==> src/rtl/flash_seq_pkg.sv <==
// Shared definitions for the parallel-flash command sequencer: command
// encodings, FSM states, JEDEC command bytes and unlock addresses, and the
// step table that turns (command, step index) into one bus cycle.
package flash_seq_pkg;

    typedef enum logic [1:0] {
        CMD_READ         = 2'b00,
        CMD_PROGRAM      = 2'b01,
        CMD_SECTOR_ERASE = 2'b10,
        CMD_RESET        = 2'b11
    } cmd_e;

    typedef enum logic [2:0] {
        ST_IDLE     = 3'd0,
        ST_SETUP    = 3'd1,
        ST_WE_PULSE = 3'd2,
        ST_HOLD     = 3'd3,
        ST_RD_WAIT  = 3'd4,
        ST_RECOVER  = 3'd5
    } state_t;

    // JEDEC command bytes (zero-extended to DATA_W at the top level)
    localparam logic [7:0] BYTE_AA = 8'hAA;
    localparam logic [7:0] BYTE_55 = 8'h55;
    localparam logic [7:0] BYTE_A0 = 8'hA0;
    localparam logic [7:0] BYTE_80 = 8'h80;
    localparam logic [7:0] BYTE_30 = 8'h30;
    localparam logic [7:0] BYTE_F0 = 8'hF0;

    // Unlock addresses (zero-extended to ADDR_W at the top level)
    localparam logic [11:0] ADDR_555 = 12'h555;
    localparam logic [11:0] ADDR_2AA = 12'h2AA;
    localparam logic [11:0] ADDR_000 = 12'h000;

    // Number of bus cycles per command
    localparam int READ_STEPS    = 1;
    localparam int PROGRAM_STEPS = 4;
    localparam int ERASE_STEPS   = 6;
    localparam int RESET_STEPS   = 1;
    localparam int IDX_W         = 3;

    // One table entry; use_tgt_* substitute the latched target address/data
    typedef struct packed {
        logic [11:0] addr;
        logic [7:0]  data;
        logic        use_tgt_addr;
        logic        use_tgt_data;
        logic        is_read;
        logic        is_last;
    } step_t;

    function automatic logic [IDX_W-1:0] step_count(cmd_e c);
        case (c)
            CMD_READ:         return IDX_W'(READ_STEPS);
            CMD_PROGRAM:      return IDX_W'(PROGRAM_STEPS);
            CMD_SECTOR_ERASE: return IDX_W'(ERASE_STEPS);
            default:          return IDX_W'(RESET_STEPS);
        endcase
    endfunction

    function automatic step_t step_lookup(cmd_e c, logic [IDX_W-1:0] idx);
        step_t s;
        s = '0;
        case (c)
            CMD_READ: begin
                s.use_tgt_addr = 1'b1;
                s.is_read      = 1'b1;
            end
            CMD_PROGRAM: begin
                case (idx)
                    3'd0:    begin s.addr = ADDR_555; s.data = BYTE_AA; end
                    3'd1:    begin s.addr = ADDR_2AA; s.data = BYTE_55; end
                    3'd2:    begin s.addr = ADDR_555; s.data = BYTE_A0; end
                    default: begin s.use_tgt_addr = 1'b1; s.use_tgt_data = 1'b1; end
                endcase
            end
            CMD_SECTOR_ERASE: begin
                case (idx)
                    3'd0:    begin s.addr = ADDR_555; s.data = BYTE_AA; end
                    3'd1:    begin s.addr = ADDR_2AA; s.data = BYTE_55; end
                    3'd2:    begin s.addr = ADDR_555; s.data = BYTE_80; end
                    3'd3:    begin s.addr = ADDR_555; s.data = BYTE_AA; end
                    3'd4:    begin s.addr = ADDR_2AA; s.data = BYTE_55; end
                    default: begin s.use_tgt_addr = 1'b1; s.data = BYTE_30; end
                endcase
            end
            default: begin
                s.addr = ADDR_000;
                s.data = BYTE_F0;
            end
        endcase
        s.is_last = (idx == (step_count(c) - IDX_W'(1)));
        return s;
    endfunction

endpackage

==> src/rtl/flash_cmd_seq_if.sv <==
// Command and flash-bus signal bundle for flash_cmd_seq.
// Handshake: a command is accepted on the rising edge where start=1 and
// busy=0; busy acts as the inverse of ready. start while busy=1 is dropped,
// never queued. done pulses for one cycle when the sequence completes, and
// in that same cycle busy=0 so a new start is accepted with no gap.
interface flash_cmd_seq_if #(
    parameter int DATA_W = 8,
    parameter int ADDR_W = 16
);
    logic              start;
    logic [1:0]        cmd;
    logic [ADDR_W-1:0] addr;
    logic [DATA_W-1:0] shiftRegOut;
    logic [DATA_W-1:0] data_out;
    logic              busy;
    logic              done;
    logic              CE_N;
    logic              WE_N;
    logic              OE_N;
    logic [ADDR_W-1:0] mem_addr;
    logic [DATA_W-1:0] DInDOut;
    logic              dq_oe;
    logic [DATA_W-1:0] shiftRegIn;

    // Sequencer side
    modport master (
        input  start, cmd, addr, shiftRegOut, data_out,
        output busy, done, CE_N, WE_N, OE_N, mem_addr, DInDOut, dq_oe, shiftRegIn
    );

    // Requester / flash side
    modport slave (
        output start, cmd, addr, shiftRegOut, data_out,
        input  busy, done, CE_N, WE_N, OE_N, mem_addr, DInDOut, dq_oe, shiftRegIn
    );
endinterface

==> src/rtl/flash_bus_cycle.sv <==
// Runs one flash bus cycle (write: SETUP/WE_PULSE/HOLD/RECOVER, read:
// SETUP/RD_WAIT/RECOVER). All strobes are registered from the next state so
// they never glitch. A go in IDLE or RECOVER loads the next step.
module flash_bus_cycle
    import flash_seq_pkg::*;
#(
    parameter int DATA_W = 8,
    parameter int ADDR_W = 16,
    parameter int WE_CYC = 2,
    parameter int RD_CYC = 3
) (
    input  logic              clk,
    input  logic              rst_n,
    input  logic              go,
    input  logic [ADDR_W-1:0] step_addr,
    input  logic [DATA_W-1:0] step_data,
    input  logic              step_is_read,
    output logic              ce_n,
    output logic              we_n,
    output logic              oe_n,
    output logic              dq_oe,
    output logic [ADDR_W-1:0] mem_addr,
    output logic [DATA_W-1:0] wdata,
    output logic              rd_capture,
    output logic              cyc_end,
    output state_t            state
);
    localparam int MAX_CYC = (WE_CYC > RD_CYC) ? WE_CYC : RD_CYC;
    localparam int CNT_W   = $clog2(MAX_CYC + 1);

    state_t           st_q, st_d;
    logic [CNT_W-1:0] cnt_q, cnt_d;
    logic             rd_q, rd_nxt, load;
    logic             ce_n_d, we_n_d, oe_n_d, dq_oe_d;

    // Next state, wait counter and next strobe values
    always_comb begin
        st_d  = st_q;
        cnt_d = '0;
        load  = 1'b0;
        case (st_q)
            ST_IDLE: begin
                if (go) begin
                    st_d = ST_SETUP;
                    load = 1'b1;
                end
            end
            ST_SETUP: st_d = rd_q ? ST_RD_WAIT : ST_WE_PULSE;
            ST_WE_PULSE: begin
                if (cnt_q == CNT_W'(WE_CYC - 1)) st_d = ST_HOLD;
                else                             cnt_d = cnt_q + CNT_W'(1);
            end
            ST_HOLD: st_d = ST_RECOVER;
            ST_RD_WAIT: begin
                if (cnt_q == CNT_W'(RD_CYC - 1)) st_d = ST_RECOVER;
                else                             cnt_d = cnt_q + CNT_W'(1);
            end
            ST_RECOVER: begin
                if (go) begin
                    st_d = ST_SETUP;
                    load = 1'b1;
                end else begin
                    st_d = ST_IDLE;
                end
            end
            default: st_d = ST_IDLE;
        endcase

        rd_nxt  = load ? step_is_read : rd_q;
        ce_n_d  = !(st_d == ST_SETUP || st_d == ST_WE_PULSE ||
                    st_d == ST_HOLD  || st_d == ST_RD_WAIT);
        we_n_d  = !(st_d == ST_WE_PULSE);
        oe_n_d  = !(rd_nxt && (st_d == ST_SETUP || st_d == ST_RD_WAIT));
        dq_oe_d = !rd_nxt && (st_d == ST_SETUP || st_d == ST_WE_PULSE ||
                              st_d == ST_HOLD);
    end

    // State, counter, step latches and registered strobes
    always_ff @(posedge clk or negedge rst_n) begin
        if (!rst_n) begin
            st_q     <= ST_IDLE;
            cnt_q    <= '0;
            rd_q     <= 1'b0;
            mem_addr <= '0;
            wdata    <= '0;
            ce_n     <= 1'b1;
            we_n     <= 1'b1;
            oe_n     <= 1'b1;
            dq_oe    <= 1'b0;
        end else begin
            st_q  <= st_d;
            cnt_q <= cnt_d;
            rd_q  <= rd_nxt;
            if (load) begin
                mem_addr <= step_addr;
                if (!step_is_read) wdata <= step_data;
            end
            ce_n  <= ce_n_d;
            we_n  <= we_n_d;
            oe_n  <= oe_n_d;
            dq_oe <= dq_oe_d;
        end
    end

    assign rd_capture = (st_q == ST_RD_WAIT) && (cnt_q == CNT_W'(RD_CYC - 1));
    assign cyc_end    = (st_q == ST_RECOVER);
    assign state      = st_q;

endmodule

==> src/rtl/flash_cmd_seq.sv <==
// Parallel-flash command sequencer. Latches a command at accept, walks the
// step table one bus cycle at a time and pulses done after the last
// RECOVER. Read data is captured on the last RD_WAIT edge.
module flash_cmd_seq
    import flash_seq_pkg::*;
#(
    parameter int DATA_W = 8,
    parameter int ADDR_W = 16,
    parameter int WE_CYC = 2,
    parameter int RD_CYC = 3
) (
    input  logic            SCL,
    input  logic            reset,
    flash_cmd_seq_if.master bus,
    output state_t          dbg_state
);
    cmd_e              cmd_q, cmd_sel;
    logic [ADDR_W-1:0] addr_q, addr_sel, step_addr;
    logic [DATA_W-1:0] wdata_q, data_sel, step_data;
    logic [IDX_W-1:0]  idx_q, idx_sel;
    logic              last_q, busy_q, done_q;
    logic [DATA_W-1:0] rdata_q;
    step_t             step;
    logic              accept, go;
    logic              cyc_end, rd_capture;
    logic              ce_n, we_n, oe_n, dq_oe;
    logic [ADDR_W-1:0] mem_addr;
    logic [DATA_W-1:0] wdata;

    // Select the step to load next: step 0 of the incoming command on
    // accept, otherwise the following step of the latched command.
    always_comb begin
        accept    = bus.start && !busy_q;
        cmd_sel   = accept ? cmd_e'(bus.cmd) : cmd_q;
        addr_sel  = accept ? bus.addr : addr_q;
        data_sel  = accept ? bus.shiftRegOut : wdata_q;
        idx_sel   = accept ? '0 : idx_q + IDX_W'(1);
        step      = step_lookup(cmd_sel, idx_sel);
        step_addr = step.use_tgt_addr ? addr_sel : ADDR_W'(step.addr);
        step_data = step.use_tgt_data ? data_sel : DATA_W'(step.data);
        go        = accept || (cyc_end && !last_q);
    end

    // Command latches, step index, busy/done and read capture
    always_ff @(posedge SCL or negedge reset) begin
        if (!reset) begin
            cmd_q   <= CMD_READ;
            addr_q  <= '0;
            wdata_q <= '0;
            idx_q   <= '0;
            last_q  <= 1'b0;
            busy_q  <= 1'b0;
            done_q  <= 1'b0;
            rdata_q <= '0;
        end else begin
            done_q <= cyc_end && last_q;
            if (accept) begin
                busy_q  <= 1'b1;
                cmd_q   <= cmd_e'(bus.cmd);
                addr_q  <= bus.addr;
                wdata_q <= bus.shiftRegOut;
            end else if (cyc_end && last_q) begin
                busy_q <= 1'b0;
            end
            if (go) begin
                idx_q  <= idx_sel;
                last_q <= step.is_last;
            end
            if (rd_capture) rdata_q <= bus.data_out;
        end
    end

    flash_bus_cycle #(
        .DATA_W (DATA_W),
        .ADDR_W (ADDR_W),
        .WE_CYC (WE_CYC),
        .RD_CYC (RD_CYC)
    ) u_cycle (
        .clk          (SCL),
        .rst_n        (reset),
        .go           (go),
        .step_addr    (step_addr),
        .step_data    (step_data),
        .step_is_read (step.is_read),
        .ce_n         (ce_n),
        .we_n         (we_n),
        .oe_n         (oe_n),
        .dq_oe        (dq_oe),
        .mem_addr     (mem_addr),
        .wdata        (wdata),
        .rd_capture   (rd_capture),
        .cyc_end      (cyc_end),
        .state        (dbg_state)
    );

    assign bus.busy       = busy_q;
    assign bus.done       = done_q;
    assign bus.CE_N       = ce_n;
    assign bus.WE_N       = we_n;
    assign bus.OE_N       = oe_n;
    assign bus.dq_oe      = dq_oe;
    assign bus.mem_addr   = mem_addr;
    assign bus.DInDOut    = wdata;
    assign bus.shiftRegIn = rdata_q;

endmodule

==> src/flat_wrapper.sv <==
// flat-port wrapper written by rule: the top's interface ports become plain ports
module flash_cmd_seq_flat import flash_seq_pkg::*;
#(
    parameter int DATA_W = 8,
    parameter int ADDR_W = 16,
    parameter int WE_CYC = 2,
    parameter int RD_CYC = 3
)
  (SCL, reset, dbg_state, bus_start, bus_cmd, bus_addr, bus_shiftRegOut, bus_data_out, bus_busy, bus_done, bus_CE_N, bus_WE_N, bus_OE_N, bus_mem_addr, bus_DInDOut, bus_dq_oe, bus_shiftRegIn);
  flash_cmd_seq_if #(.DATA_W(DATA_W), .ADDR_W(ADDR_W)) bus_i ();
  input  logic SCL;
  input  logic reset;
  output state_t dbg_state;
  input wire logic [$bits(bus_i.start)-1:0] bus_start;
  input wire logic [$bits(bus_i.cmd)-1:0] bus_cmd;
  input wire logic [$bits(bus_i.addr)-1:0] bus_addr;
  input wire logic [$bits(bus_i.shiftRegOut)-1:0] bus_shiftRegOut;
  input wire logic [$bits(bus_i.data_out)-1:0] bus_data_out;
  output wire logic [$bits(bus_i.busy)-1:0] bus_busy;
  output wire logic [$bits(bus_i.done)-1:0] bus_done;
  output wire logic [$bits(bus_i.CE_N)-1:0] bus_CE_N;
  output wire logic [$bits(bus_i.WE_N)-1:0] bus_WE_N;
  output wire logic [$bits(bus_i.OE_N)-1:0] bus_OE_N;
  output wire logic [$bits(bus_i.mem_addr)-1:0] bus_mem_addr;
  output wire logic [$bits(bus_i.DInDOut)-1:0] bus_DInDOut;
  output wire logic [$bits(bus_i.dq_oe)-1:0] bus_dq_oe;
  output wire logic [$bits(bus_i.shiftRegIn)-1:0] bus_shiftRegIn;
  assign bus_i.start = bus_start;
  assign bus_i.cmd = bus_cmd;
  assign bus_i.addr = bus_addr;
  assign bus_i.shiftRegOut = bus_shiftRegOut;
  assign bus_i.data_out = bus_data_out;
  assign bus_busy = bus_i.busy;
  assign bus_done = bus_i.done;
  assign bus_CE_N = bus_i.CE_N;
  assign bus_WE_N = bus_i.WE_N;
  assign bus_OE_N = bus_i.OE_N;
  assign bus_mem_addr = bus_i.mem_addr;
  assign bus_DInDOut = bus_i.DInDOut;
  assign bus_dq_oe = bus_i.dq_oe;
  assign bus_shiftRegIn = bus_i.shiftRegIn;
  flash_cmd_seq #(.DATA_W(DATA_W), .ADDR_W(ADDR_W), .WE_CYC(WE_CYC), .RD_CYC(RD_CYC)) u_core (.SCL(SCL), .reset(reset), .bus(bus_i), .dbg_state(dbg_state));
endmodule
==> config.mk <==
export PLATFORM = asap7
export DESIGN_NAME = flash_cmd_seq_flat
export DESIGN_NICKNAME = d
export VERILOG_FILES = /design/src/rtl/flash_seq_pkg.sv /design/src/rtl/flash_cmd_seq_if.sv /design/src/rtl/flash_bus_cycle.sv /design/src/rtl/flash_cmd_seq.sv /design/src/flat_wrapper.sv
export SDC_FILE = /design/constraint.sdc
export NUM_CORES = 1
export LEC_CHECK = 0
export ABC_AREA = 1
export BUFFER_PORTS_ARGS = -buffer_cell BUFx2_ASAP7_75t_R
export CAP_MARGIN = 10
export CORE_MARGIN = 3
export CORE_UTILIZATION = 55
export CORNER = BC
export CTS_BUF_LIST = BUFx4_ASAP7_75t_R BUFx8_ASAP7_75t_R BUFx16f_ASAP7_75t_R
export CTS_CLUSTER_DIAMETER = 20
export DETAILED_ROUTE_END_ITERATION = 10
export PLACE_DENSITY = 0.81
export SYNTH_ARGS = -nofsm -noshare
export SYNTH_HDL_FRONTEND = slang
export SYNTH_HIERARCHICAL = 1
export SYNTH_MINIMUM_KEEP_SIZE = 0
export SYNTH_SLANG_ARGS = --single-unit
==> constraint.sdc <==
# times in ps, capacitances in fF
create_clock -name SCL -period 335 [get_ports SCL]
set_input_delay 33.5 -clock SCL [delete_from_list [all_inputs] [get_ports SCL]]
set_output_delay 33.5 -clock SCL [all_outputs]
set_load 0.5 [all_outputs]
* Word-level counts from Yosys, hierarchy flattened
Cells that the tools add are included.
Storage, ports and cells: ROM bits 0, flip-flop bits (word level) 74, output and inout bits 41, bits of input ports 37, memories kept 0, latch bits 0, bits in writable memories 0
Cells by class: mux-type cells 30, magnitude comparators 0, bitwise gates (word level) 1, divide/modulo/power cells 0, reduce and logical (&&, ||, !) cells 28, $add $sub $neg 3, shift-type cells 0, equality and inequality tests 18, multiply operators 0
Operator list (number):
- one-hot mux 19 bit (3 select lines) | 2
- two-way mux 16 bit | 2
- one-hot mux 8 bit (3 select lines) | 1
- one-hot mux 11 bit (2 select lines) | 1
- equality test 3 x 2 -> 1 bit, second input constant | 6
- one-hot mux 3 bit (6 select lines) | 1
- two-way mux 8 bit | 2
- two-way mux 3 bit | 5
- equality test 3 bit, second input constant | 4
- equality test 3 x 1 -> 1 bit, second input constant | 3
- two-way mux 1 bit | 9
- two-way mux 2 bit | 4
- logical AND 1 bit | 6
- zero test 1 bit | 6
- zero test 3 bit | 2
- one-hot mux 3 bit (2 select lines) | 1
- OR reduction 2 bit | 3
- OR reduction 3 bit | 2
- logical OR 1 bit | 5
- OR reduction 5 bit | 1
- equality test 2 x 1 -> 1 bit, second input constant | 2
- equality test 2 bit, second input constant | 2
- one-hot mux 2 bit (2 select lines) | 1
- adder 3 x 1 -> 3 bit, second input constant | 1
- 8 further kinds | 8

* Depth between registers and ports, before layout
Gate-level depths: netlist of run 1.
depth after elaboration 10, gate-level depth with buffers 14, depth with buffers taken out 11

* Hierarchy
Netlist of run 1, hierarchy kept.
Modules (own cells, without submodules):
- flash_cmd_seq | cells each 247, area each 33.490 um^2, times used 1
- flash_bus_cycle | cells each 162, area each 23.824 um^2, times used 1

* Worst setup path after synthesis of run 1
Ideal clock, no wire load.
kind register to register, start point register u_core.u_cycle.st_q[2], in the netlist u_core/u_cycle/state[2], end point register u_core.u_cycle.wdata[5], setup slack 77.6 ps, path buffers 3, setup time 14.7 ps, arrival 242.7 ps, stages on the path, launching flop included 15, clock period less this slack 257.4 ps, cell sequence DFFASRHQNx1 > BUFx6f > INVx4 > NAND2x2 > NOR2x1 > AO22x1 > BUFx2 > AND2x2 > NAND2x1 > INVx2 > NOR2x2 > NOR2x2 > BUFx4f > NOR2x1 > AO21x1
On the way: longest elaborated chain between the ends 6, elaborated cells on any way between the ends 8, classes of those cells 1 x eq/ne; 2 x mux; 5 x reduce/logical
Ends and longest elaborated chain:
- start: declaration | RTL line flash_bus_cycle.sv:31 | state_t st_q, st_d;
- start signal: assignment | RTL line flash_bus_cycle.sv:91 | st_q <= st_d;
- equality test 3 bit | RTL line flash_bus_cycle.sv:106 | assign cyc_end = (st_q == ST_RECOVER);
- named net u_core.cyc_end | RTL line flash_cmd_seq.sv:25 | logic cyc_end, rd_capture;
- logical AND 1 bit | RTL line flash_cmd_seq.sv:41 | go = accept || (cyc_end && !last_q);
- logical OR 1 bit | RTL line flash_cmd_seq.sv:41
- named net u_core.go | RTL line flash_cmd_seq.sv:24 | logic accept, go;
- two-way mux 1 bit | RTL line flash_bus_cycle.sv:43, flash_bus_cycle.sv:59
- two-way mux 1 bit
- AND reduction 2 bit (no source line)
- end signal: assignment | RTL line flash_bus_cycle.sv:96 | if (!step_is_read) wdata <= step_data;
- end: declaration | RTL line flash_bus_cycle.sv:23 | output logic [DATA_W-1:0] wdata,
The timed path passes the listed nets, and every way through them passes these cells. A chain may end at the register's enable or synchronous reset.

* Final worst setup path of run 1
start point register u_core.u_cycle.st_q[2], in the netlist u_core/u_cycle/state[2], end point register u_core.u_cycle.oe_n
On the way: elaborated cells on any way between the ends 22, classes of those cells 7 x eq/ne; 8 x mux; 7 x reduce/logical
RTL lines:
- equality test 3 bit * | RTL line flash_bus_cycle.sv:106
- named net u_core.cyc_end | RTL line flash_cmd_seq.sv:25
- logical AND 1 bit | RTL line flash_cmd_seq.sv:41
- logical OR 1 bit | RTL line flash_cmd_seq.sv:41
- two-way mux 1 bit | RTL line flash_bus_cycle.sv:43, flash_bus_cycle.sv:59
- two-way mux 1 bit *
- two-way mux 1 bit * | RTL line flash_bus_cycle.sv:69 | rd_nxt = load ? step_is_read : rd_q;
- named net u_core.u_cycle.rd_nxt | RTL line flash_bus_cycle.sv:33 | logic rd_q, rd_nxt, load;
- logical AND 1 bit * | RTL line flash_bus_cycle.sv:73 | oe_n_d = !(rd_nxt && (st_d == ST_SETUP || st_d == ST_RD_WAIT));
- zero test 1 bit * | RTL line flash_bus_cycle.sv:73
- named net u_core.u_cycle.oe_n_d | RTL line flash_bus_cycle.sv:34 | logic ce_n_d, we_n_d, oe_n_d, dq_oe_d;
- end signal: assignment | RTL line flash_bus_cycle.sv:100 | oe_n <= oe_n_d;
- end: declaration | RTL line flash_bus_cycle.sv:20 | output logic oe_n,
The timed path passes the listed nets; every way through them passes the cells marked *.

==> run summary, run 1 <==
The H-tree was split into 3 levels. The simple-gate portion of the synthesized area is 0.242. The leakage power came out at ~33 nW. The share of post-route cells with drive strength above 1 came out at 0.302. The worst register-to-register path begins at u_core/u_cycle/state[2]. The sequential element share of the synthesized area came out at 0.489. The setup clock skew after layout came out at 3.68 ps. The total of warnings raised by yosys is 34. For hold timing, the worst endpoint is u_core/wdata_q[0]. Power spread over the standard cell area amounts to 26900 nW/um^2.

The biggest fanout along the worst timing path is 17. The capturing element type of the critical path is a register. The post-route minimum period is 301 ps. The post-CTS setup-driven buffer insertion count is 0.

The slowest stage of the critical path is the DFFASRHQNx1 cell. The most common cell after layout, fill and taps aside is BUFx2. The final count of pins violating max slew was 0. For this run the aggregate overflow at the end of global routing stands at 0. The number of buffers inserted during clock tree synthesis came out at 9. The number of placed instances with taps included came out at 616. The total track usage is 0.0552.

The flip-flop and latch count after synthesis is 74. Walking the worst path, the cells encountered are INVx4, NAND2x2, NOR2x1, AO22x1, AND2x2, NAND2x1, INVx2, NOR2x2, NOR2x2, AOI21x1, NAND2x1. The fmax is between 3000 and 4000 MHz. The worst slew margin relative to its limit came out at 0.442. The compound-cell area share of the yosys netlist is 0.177. The global-route wire length before repair came out at 1.88 mm. Clock-pin slew was measured on the worst setup and hold paths at 19 ps. The worst setup path is launched from a register.

Measured along the y axis, the die boundary spans 16.2 um. The critical path contains buffers and inverters numbering 2 combined. The endpoint identified for the worst register-to-register timing path is u_core/u_cycle/oe_n. The overall via count from detail_route is 3828. The final period utilization came out at 0.900. The total die area is approximately 260 sq um. The first element of the critical path is u_core/u_cycle/state[2]. The post-layout instance area came out at 70.2 sq um.

The reg2reg setup slack came out at ~34 ps. The final weighted congestion in routability-driven placement is 0.557. The die boundary width came out at 16.2 um. The post-placement worst setup slack came out at 38.3 ps.

TritonCTS built the clock tree. Setup repair after global routing left no endpoint under its margin. The final hold violation count was 0. The worst reg-to-reg path cell count came out at 11. The flow ran to the end, and the final reports show no timing, DRC or antenna violations. In the layout the commonest cells are 100 x BUFx2, 74 x DFFASRHQNx1, 74 x TIEHIx1. The detail route stage leaves a number of antenna-violating nets equal to 0. The area inside the core boundary came out at 98.7 sq um. The worst-case clock buffer depth is 2. The number of maximum-capacitance constraint violations is 0. The worst hold-check path type is input pin to register. The total number of nets in the final design came out at around 620. The number of buffer cells added on primary ports is 77. The initialized floorplan defines 36 standard-cell rows. The layout overhead on the synthesized area is 22.5%.

The routed length on M2 is 428 um. The via count of the first global-routing pass is 3681. The instance count along the most critical hold path came out at 2.

The total I/O pin count is 78. The peak per-stage delay on the critical path came out at 64 ps. By startpoint and endpoint, the worst setup path is classified as register to register. The endpoint arrival time on the critical path is 334 ps.

After synthesis, the largest family of logic cells by area is simple AND/OR/NAND/NOR gates. Entering global routing, the biggest net connects 53 pins. The cell count after synthesis is 409. The count of endpoints failing setup in the final report is 0. The non-filler instance count after layout came out at about 660.

The filler cells instantiated in the layout total 533. The number of antenna diodes in the final layout is 0. The cell sitting at the root of the clock tree is a BUFx4. The cell area after synthesis came out at about 57 sq um.

The starting density of the core is 0.581. The worst setup margin came out at around 34 ps. The post-detailed-route DRC marker count is 0. Wires add up to around 1.2 mm. Grouping stages by cell kind, the critical path spends the most delay in simple AND/OR/NAND/NOR gates.

The pin slew with the least headroom to its limit came out at 178 ps. The wire length per cell after detailed routing is 1.80 um. The post-synthesis share of cell area spent on full adders, half adders and majority gates came out at 0.

For this block, the initial DRC count from the detailed router was 104. The total length of routed M4 wires is 136 um. The clock latency on the worst-skew pair came out at 47 ps.

The sum of M3 wire segment lengths after detailed routing came out at between 500 and 600 um. The per-instance average area after synthesis is 0.140 sq um. For this run, the detailed router's first-pass iteration total came to 4.

In this run the most critical hold path is launched from bus_shiftRegOut[0]. The placed wire-length estimate after detailed placement is 927 um. The highest layer touched by signal routing is M5. The number of sinks handled by clock tree synthesis came out at between 70 and 80. The data required time of the critical path is 367 ps. The number of distinct library cells after synthesis came out at 27. The fraction of synthesized cell area in xor and xnor cells came out at 0.00280.

The average via count per standard cell is 5.84. In this run the cell area measured after placement is 66.9 sq um. The sum of negative setup slack is 0 ps.

The worst vdd rail ir drop came out at 8.72 mV.
report_power, final:
group          total, mW  internal, mW  leakage, nW  switching, mW
registers          0.684         0.561         8.57          0.123
logic              0.983         0.450         22.9          0.533
clock network      0.223         0.104         1.28          0.119
total               1.89          1.12         32.8          0.775
worst max-delay path by stage:
stage / slack, ps / depth (start not counted) / end
CTS: 37 / 11 / u_core/u_cycle/oe_n
global route: 22 / 10 / u_core/u_cycle/dq_oe
finish: 34 / 11 / u_core/u_cycle/oe_n
detailed placement: 38 / 10 / u_core/u_cycle/dq_oe
global placement: 44 / 10 / u_core/u_cycle/rd_q
floorplan: 78 / 14 / u_core/u_cycle/wdata[5]
cell type report:
type                            instances  area [sq um]  share of cell area
Sequential cell                        74          28.1               0.400
Tie cell                               74          3.24              0.0461
Clock buffer                           12          1.37              0.0195
Clock inverter                          4         0.306             0.00436
Tap cell                               72          2.10              0.0299
Timing Repair Buffer                  104          7.70               0.110
Inverter                               72          3.28              0.0467
Multi-Input combinational cell        243          24.2               0.344
synthesized netlist by cell type (all sizes together):
library cell | count | area share
AND2 | 11 | 0.018
AND4 | 1 | 0.0018
AO21 | 39 | 0.060
AO22 | 1 | 0.0023
AOI21 | 13 | 0.026
AOI211 | 1 | 0.0031
BUF | 18 | 0.030
DFFASRHQN | 74 | 0.49
INV | 72 | 0.057
NAND2 | 52 | 0.083
NAND3 | 6 | 0.017
NOR2 | 69 | 0.11
NOR3 | 1 | 0.0051
OA21 | 25 | 0.045
OAI21 | 19 | 0.039
OAI22 | 1 | 0.0025
OR2 | 2 | 0.0031
OR3 | 1 | 0.0015
TIEHI | 2 | 0.0015
XOR2 | 1 | 0.0028
through the flow:
step            util  hold WS (ps)  power, mW
4_1_cts        0.706       0.00591       1.90
3_5_place_dp   0.678          47.8       1.68
3_3_place_gp   0.678          47.6       1.66
5_1_grt        0.712         0.179       1.97
2_1_floorplan      -          7.71       1.51
6_report       0.712          2.67       1.89
cells by family after synthesis:
group | count (synthesis)
xor gates and xnor gates | 1
DFF | 74
and+or+nand+nor | 143
other | 2
AOI/OAI and AO/OA | 99
buffers and inverters | 90
sequential cells by signal, indices dropped and copies added, names as in the netlist, 3 cells and up:
register and count:
u_core/bus.shiftRegIn 8, u_core/u_cycle/wdata 8, u_core/wdata_q 8, u_core/idx_q 3, u_core/addr_q 16, u_core/u_cycle/mem_addr 16, u_core/u_cycle/state 3
worst register-to-register path: stages, from the launching register on:
cell,delay [ps]
DFFASRHQNx1,64
INVx4,15
NAND2x2,11
NOR2x1,11
AO22x1,40
AND2x2,24
NAND2x1,10
INVx2,9
NOR2x2,24
NOR2x2,41
AOI21x1,24
NAND2x1,15
what timing repair did:
| item | 4_1_cts | 5_1_grt |
|---|---|---|
| gates resized for setup | 0 | 0 |
| hold endpoints to repair | 16 | 7 |
| hold buffers | 16 | 7 |
layer usage:
layer | GRT usage | vias up
M3 | 0.103 | 217
M7 | 0 | -
M2 | 0.117 | 2049
M5 | 0.0281 | 0
M6 | 0 | 0
M4 | 0.0236 | 49
M1 | - | 1513
Note: power is estimated with default switching activity, not from simulation.
==> run 2, diff against run 1 <==
Settings changed: BUFFER_PORTS_ARGS -buffer_cell BUFx2_ASAP7_75t_R to not set, DONT_BUFFER_PORTS set to 1, PLACE_DENSITY 0.81 to 0.74.
Clock period 335 ps to 310 ps, I/O delays scaled along.
==> run summary, run 2 (synthesized netlist as in run 1, its figures left out) <==
The flow ran to the end, and the final reports show no timing, DRC or antenna violations. The share of total power dissipated in sequential elements is 0.365. The floorplan has 36 rows. The share of post-route cells with drive strength above 1 came out at 0.253. Dividing total power by cell area gives a power density of 29800 nW/um^2. The number of maximum-capacitance constraint violations came out at 0. The fraction of power spent switching nets came out at 0.420. The path class of the tightest hold or removal check is input pin to register.

The routed length on M2 came out at 407 um. In the final design database the tool counted 577 nets. The sum of overflow across all layers after global routing is 0.

Dividing the detail-routed via count by the number of cells gives 5.96. The worst-case clock buffer depth came out at 2. The smallest clock period supported by the final layout is computed as 277 ps.

The total track usage is 0.0532. The internal portion of the total power is ~1.2 mW. The number of nets with antenna violations after detailed routing came out at 0. The capturing element type of the critical path is a register. The sum of M3 wire segment lengths after detailed routing came out at between 500 and 600 um. The fraction of M3 tracks used by global routing came out at 0.0995. The overall via count from detail_route is about 3.7k. In this design, the critical path's most frequently occurring cell is NAND2x1.

The starting density of the core is 0.581. The data required time of the critical path is 345 ps. The critical path goes through INVx4, NAND2x2, NOR2x1, AO22x1, AND2x2, NAND2x1, INVx2, NOR2x2, BUFx6f, AOI21x1, NAND2x1. Setup violations remaining at the end of the flow were counted as 0. The pin count of the biggest net entering global routing is 75.

The final hold violation count is 0. The number of buffers inserted during clock tree synthesis came out at 9. The area taken by flip-flops and latches came out at around 28 sq um.

The library cells used most frequently in the layout, excluding fill and tap cells, are 74 x DFFASRHQNx1, 74 x TIEHIx1, 67 x INVx1. The combinational power share came out at 0.515. IR analysis of the VDD net gives a maximum drop of 8.77 mV. The number of setup buffers added after CTS is 0.

The number of sinks handled by clock tree synthesis is 74. The layout overhead on the synthesized area came out at 18.0%. The layer flagged by global routing as most heavily used is M2. For the final routed database, the setup TNS stands at 0 ps. The largest registers in the layout are u_core/addr_q: 16 flops, u_core/u_cycle/mem_addr: 16 flops. Timing analysis after detailed placement gives a worst setup slack of 33.5 ps.

After detailed routing, the average wire length per cell comes to roughly 1.9 um. In this run the clock root is driven by a BUFx4. The total number of H-tree levels is 3. Measured along the x axis, the die boundary spans roughly 16 um. The pin slew with the least headroom to its limit is around 280 ps. The number of buffer cells added on primary ports is 0. The global routing usage on M4 came out at 0.0316. The overall routed net length is 1.16 mm. The number of antenna cells inserted is 0.

For the worst-skew pair, the clock arrives at the later sink with an insertion delay of around 47 ps. The total of cells resized after clock tree synthesis came out at 0. The worst slew margin relative to its limit is 0.117. The clock group share of total power is 0.120.

The peak per-stage delay on the critical path came out at around 64 ps. about 80 I/O pins were placed. The detailed router's first-iteration violation count came out at 134. After clock tree synthesis, the clock-pin slew on the worst setup and hold paths is 19 ps. The area inside the core boundary is 98.7 sq um. The worst slack on hold paths came out at 2.35 ps.

The final count of pins violating max slew came to 0. In the routed design, unresolved DRC markers number 0. At the end of routability-driven placement, the weighted congestion stood at ~0.55. The TritonCTS clock tree is done. Together, buffers and inverters on the worst path number 3.

The first-pass iteration count of the detailed router came out at 4. STA classifies the critical path startpoint as a register. The number of inserted filler cells in the final layout is 539.

In the finished design, the share of the clock period the worst path needs comes to 0.892. Data arrives at the worst endpoint at 312 ps. Grouping stages by cell kind, the critical path spends the most delay in simple AND/OR/NAND/NOR gates.

The fraction of M2 tracks used by global routing is 0.105. The number of buffers inserted by hold repair at cts is 61. From bottom edge to top edge, the die measures between 15 and 20 um. The critical path is of the register to register type.

Setup repair after global routing left no endpoint under its margin. The leakage power came out at 30.8 nW. The total length of routed M4 wires is 143 um. The wire-length estimate of the detail-placed layout is 856 um. The via count of the first global-routing pass came out at ~3.5k. The switching power total came out at 845 uW. The total die area is 263 sq um. The multi-input combinational cell area is 24.2 sq um. The global-route wire length before repair came out at 1.81 mm.

The fmax came out at 3620 MHz. The biggest fanout along the worst timing path is 34. In the post-route analysis, the smallest setup slack over all paths is 33.5 ps. The setup clock skew after layout is 3.07 ps. The critical path's slowest cell is DFFASRHQNx1.
[run 2: through the flow]
stage               total power, mW  utilization  cell area, sq um  std cells
floorplan                      1.63            -              60.5        481
global placement               1.69        0.621              61.3        539
detailed placement             1.70        0.621              61.3        539
CTS                            2.02        0.685              67.6        616
global route                   2.10        0.685              67.6        617
finish                         2.01        0.685              67.6        617
[run 2: final cells by class]
type / instances / area share
inverter: 72 / 0.0485
sequential: 74 / 0.415
tap: 72 / 0.0310
timing repair buffer: 66 / 0.0729
clock inverter: 6 / 0.0114
clock buffer: 10 / 0.0162
tie: 74 / 0.0479
multi-input combinational: 243 / 0.357
[run 2: path summary, 6_finish.rpt]
check	slack, ps	from	to	cells after the start
min in group asynchronous	17	reset	u_core/bus.shiftRegIn[1]	1
max reg2reg	33	u_core/u_cycle/state[2]	u_core/u_cycle/oe_n	11
min reg2reg	47	u_core/last_q	u_core/bus.done	1
max	33	u_core/u_cycle/state[2]	u_core/u_cycle/oe_n	11
min	2	bus_start	u_core/bus.busy	3
max in group asynchronous	194	reset	u_core/u_cycle/oe_n	1
[run 2: power groups by stage]
stage	Clock, mW	Combinational (mW)	Sequential (mW)
after detailed placement	0	0.954	0.742
after global placement	0	0.946	0.742
after floorplan	0	0.914	0.713
after global routing	0.255	1.10	0.744
after CTS	0.243	1.04	0.734
final	0.242	1.04	0.734
[run 2: per-layer routing]
layer | part of all wire | vias to the layer above
M2 | 0.35 | 1980
M3 | 0.46 | 205
M1 | - | 1437
M4 | 0.12 | 57
M5 | 0.065 | 0
M7 | 0 | -
M6 | 0 | 0
[run 2: worst min-delay path, stage by stage]
cell,delay (ps)
BUFx2,12
NAND2x2,13
OAI21x1,7
==> run 3, diff against run 2 <==
==> constraint.sdc (replaced) <==
# times in ps, capacitances in fF
create_clock -name SCL -period 310 [get_ports SCL]
set_input_delay 31 -clock SCL [delete_from_list [all_inputs] [get_ports SCL]]
set_output_delay 31 -clock SCL [all_outputs]
set_load 10 [all_outputs]
==> run summary, run 3 (synthesized netlist as in run 1, its figures left out) <==
The final count of pins violating max slew came to 0. The area inside the core boundary is just under 100 sq um. The number of buffers inserted during clock tree synthesis came out at 9. The power density over cell area is 34800 nW/um^2.

The number of buffer cells added on primary ports is 0. The total number of H-tree levels came out at 3. The pre-antenna-repair detailed-routing pass consisted of 4 iterations. The total I/O pin count came out at 78. The number of sinks handled by clock tree synthesis is 74.

The tightest min-delay check is of the input pin to register type. The worst slew margin relative to its limit is 0.184. The run finished with clean final reports. Leaving out fill and tap cells, the most frequent cells in the layout are 74 x DFFASRHQNx1, 74 x TIEHIx1, 67 x INVx1. The count of endpoints failing setup in the final report is 0. The detailed router placed 3666 vias in this run. The die is approximately 16 um tall. Compared with the post-synthesis result, the final layout area differs by 17.5%.

In this run the remaining antenna-violating nets after routing total 0. The final weighted congestion in routability-driven placement is 0.544. The number of antenna diodes in the final layout is 0. The endpoint of the lowest-slack register-to-register path is u_core/u_cycle/oe_n.

By startpoint and endpoint, the worst setup path is classified as register to register. In this run, placement finished with an instance count of 540. The detailed router's first-iteration violation count came out at 108. Once the clock tree was built, the resizer swapped 0 gates to a different size.

The biggest fanout along the worst timing path is 34. The fmax came out at 3480 MHz. The largest registers in the layout are u_core/addr_q: 16 flops, u_core/u_cycle/mem_addr: 16 flops. The number of setup buffers added after CTS is 0.

The total length of routed M4 wires is 131 um. The total die area came out at 263 sq um. The clock latency on the worst-skew pair is 47 ps.

The core utilization of the finished layout is 0.682. In this run the worst setup path terminates at u_core/u_cycle/oe_n. The leakage power is 30.6 nW. Clock tree synthesis selected as its root buffer the cell BUFx4. Wires add up to around 1.2 mm.

The data required time of the critical path is 344 ps. The final period utilization came out at 0.927. The pin count of the biggest net entering global routing is 75. The placed instances occupy a cell area of around 61 sq um. The worst reg-to-reg path cell count is 11. In this run the worst setup path begins at u_core/u_cycle/state[2].

The total track usage is 0.0543. Setup slack closes at 22.5 ps. The final hold violation count is 0.

VDD sags by at most 10.6 mV. The via count of the first global-routing pass is 3596. The starting density of the core is 0.581.

The TritonCTS clock tree is done. The clock-pin transition on the worst setup and hold timing paths came out at around 18 ps. Hold is met by just over 3 ps.

The pin slew with the least headroom to its limit is ~260 ps. The total number of nets in the final design came out at between 500 and 600. The reg2reg setup slack came out at 22 ps.

The placement row count came out at 36. In this run the horizontal extent of the chip is 16.2 um. In the routed layout, each cell is associated on average with a via count of 5.94. The global-route wire length before repair is 1.85 mm. For the final routed database, the setup TNS stands at 0 ps. The worst-case clock buffer depth is 2. The startpoint identified for the worst register-to-register timing path is u_core/u_cycle/state[2]. The sum of M3 wire segment lengths after detailed routing came out at 540 um.

The post-detailed-route DRC marker count came out at 0. The number of inserted filler cells in the final layout came out at slightly above 500. Detailed placement finished with a half-perimeter wire length of 870 um. Setup repair after global routing left no endpoint under its margin. The post-placement worst setup slack came out at about 24 ps. Clock skew on the completed layout was measured at 3.30 ps.

Data arrives at the worst endpoint at 322 ps. Total power for the finished layout comes to 2.34 mW. In the final layout, the share of cells above drive strength 1 is 0.253.

The routed length on M2 came out at 414 um. Excluding fillers, the count of instances in the completed layout stands at roughly 600. The sum of overflow across all layers after global routing is 0. The number of maximum-capacitance constraint violations came out at 0.

The post-route minimum period came out at 288 ps. The worst setup path is launched from a register. After routing the design area is around 67 sq um.

The capturing element type of the critical path is a register. The wire length per cell after detailed routing is around 1.9 um.
[run 3: how the worst min path moves through the flow]
stage               slack, ps                  end       start  depth (start not counted)
floorplan                   5  u_core/u_cycle/ce_n       reset                          0
global placement           22    u_core/wdata_q[5]       reset                          0
detailed placement         22     u_core/addr_q[4]       reset                          0
CTS                         2      u_core/cmd_q[0]  bus_cmd[0]                          2
global route                2      u_core/cmd_q[0]  bus_cmd[0]                          2
finish                      3      u_core/cmd_q[0]  bus_cmd[0]                          2
[run 3: cell type report]
cell class	instances	area, sq um	area share
timing repair buffer	66	4.88	0.0726
inverter	72	3.28	0.0487
tap	72	2.10	0.0312
clock inverter	5	0.467	0.00693
sequential	74	28.1	0.417
multi-input combinational	243	24.2	0.359
tie	74	3.24	0.0481
clock buffer	11	1.12	0.0167
[run 3: critical path, cell delays in order (launching register included)]
cell	delay (ps)
DFFASRHQNx1	65
INVx4	22
NAND2x2	18
NOR2x1	12
AO22x1	27
AND2x2	17
NAND2x1	13
INVx2	8
NOR2x2	10
BUFx3	40
AOI21x1	23
NAND2x1	15
[run 3: timing repair]
item,4_1_cts,5_1_grt
hold buffers,61,0
endpoints found under the setup margin,0,0
hold endpoints to repair,108,0
[run 3: power breakdown]
part	switching (mW)	internal [mW]
registers	0.127	0.607
logic	0.908	0.465
clock network	0.138	0.0960
[run 3: routing by layer]
| metal | track usage | part of all wire | vias up |
|---|---|---|---|
| M7 | 0 | 0 | - |
| M6 | 0 | 0 | 0 |
| M5 | 0.0233 | 0.058 | 0 |
| M4 | 0.0288 | 0.11 | 52 |
| M3 | 0.102 | 0.47 | 187 |
| M2 | 0.113 | 0.36 | 1990 |
| M1 | - | - | 1437 |
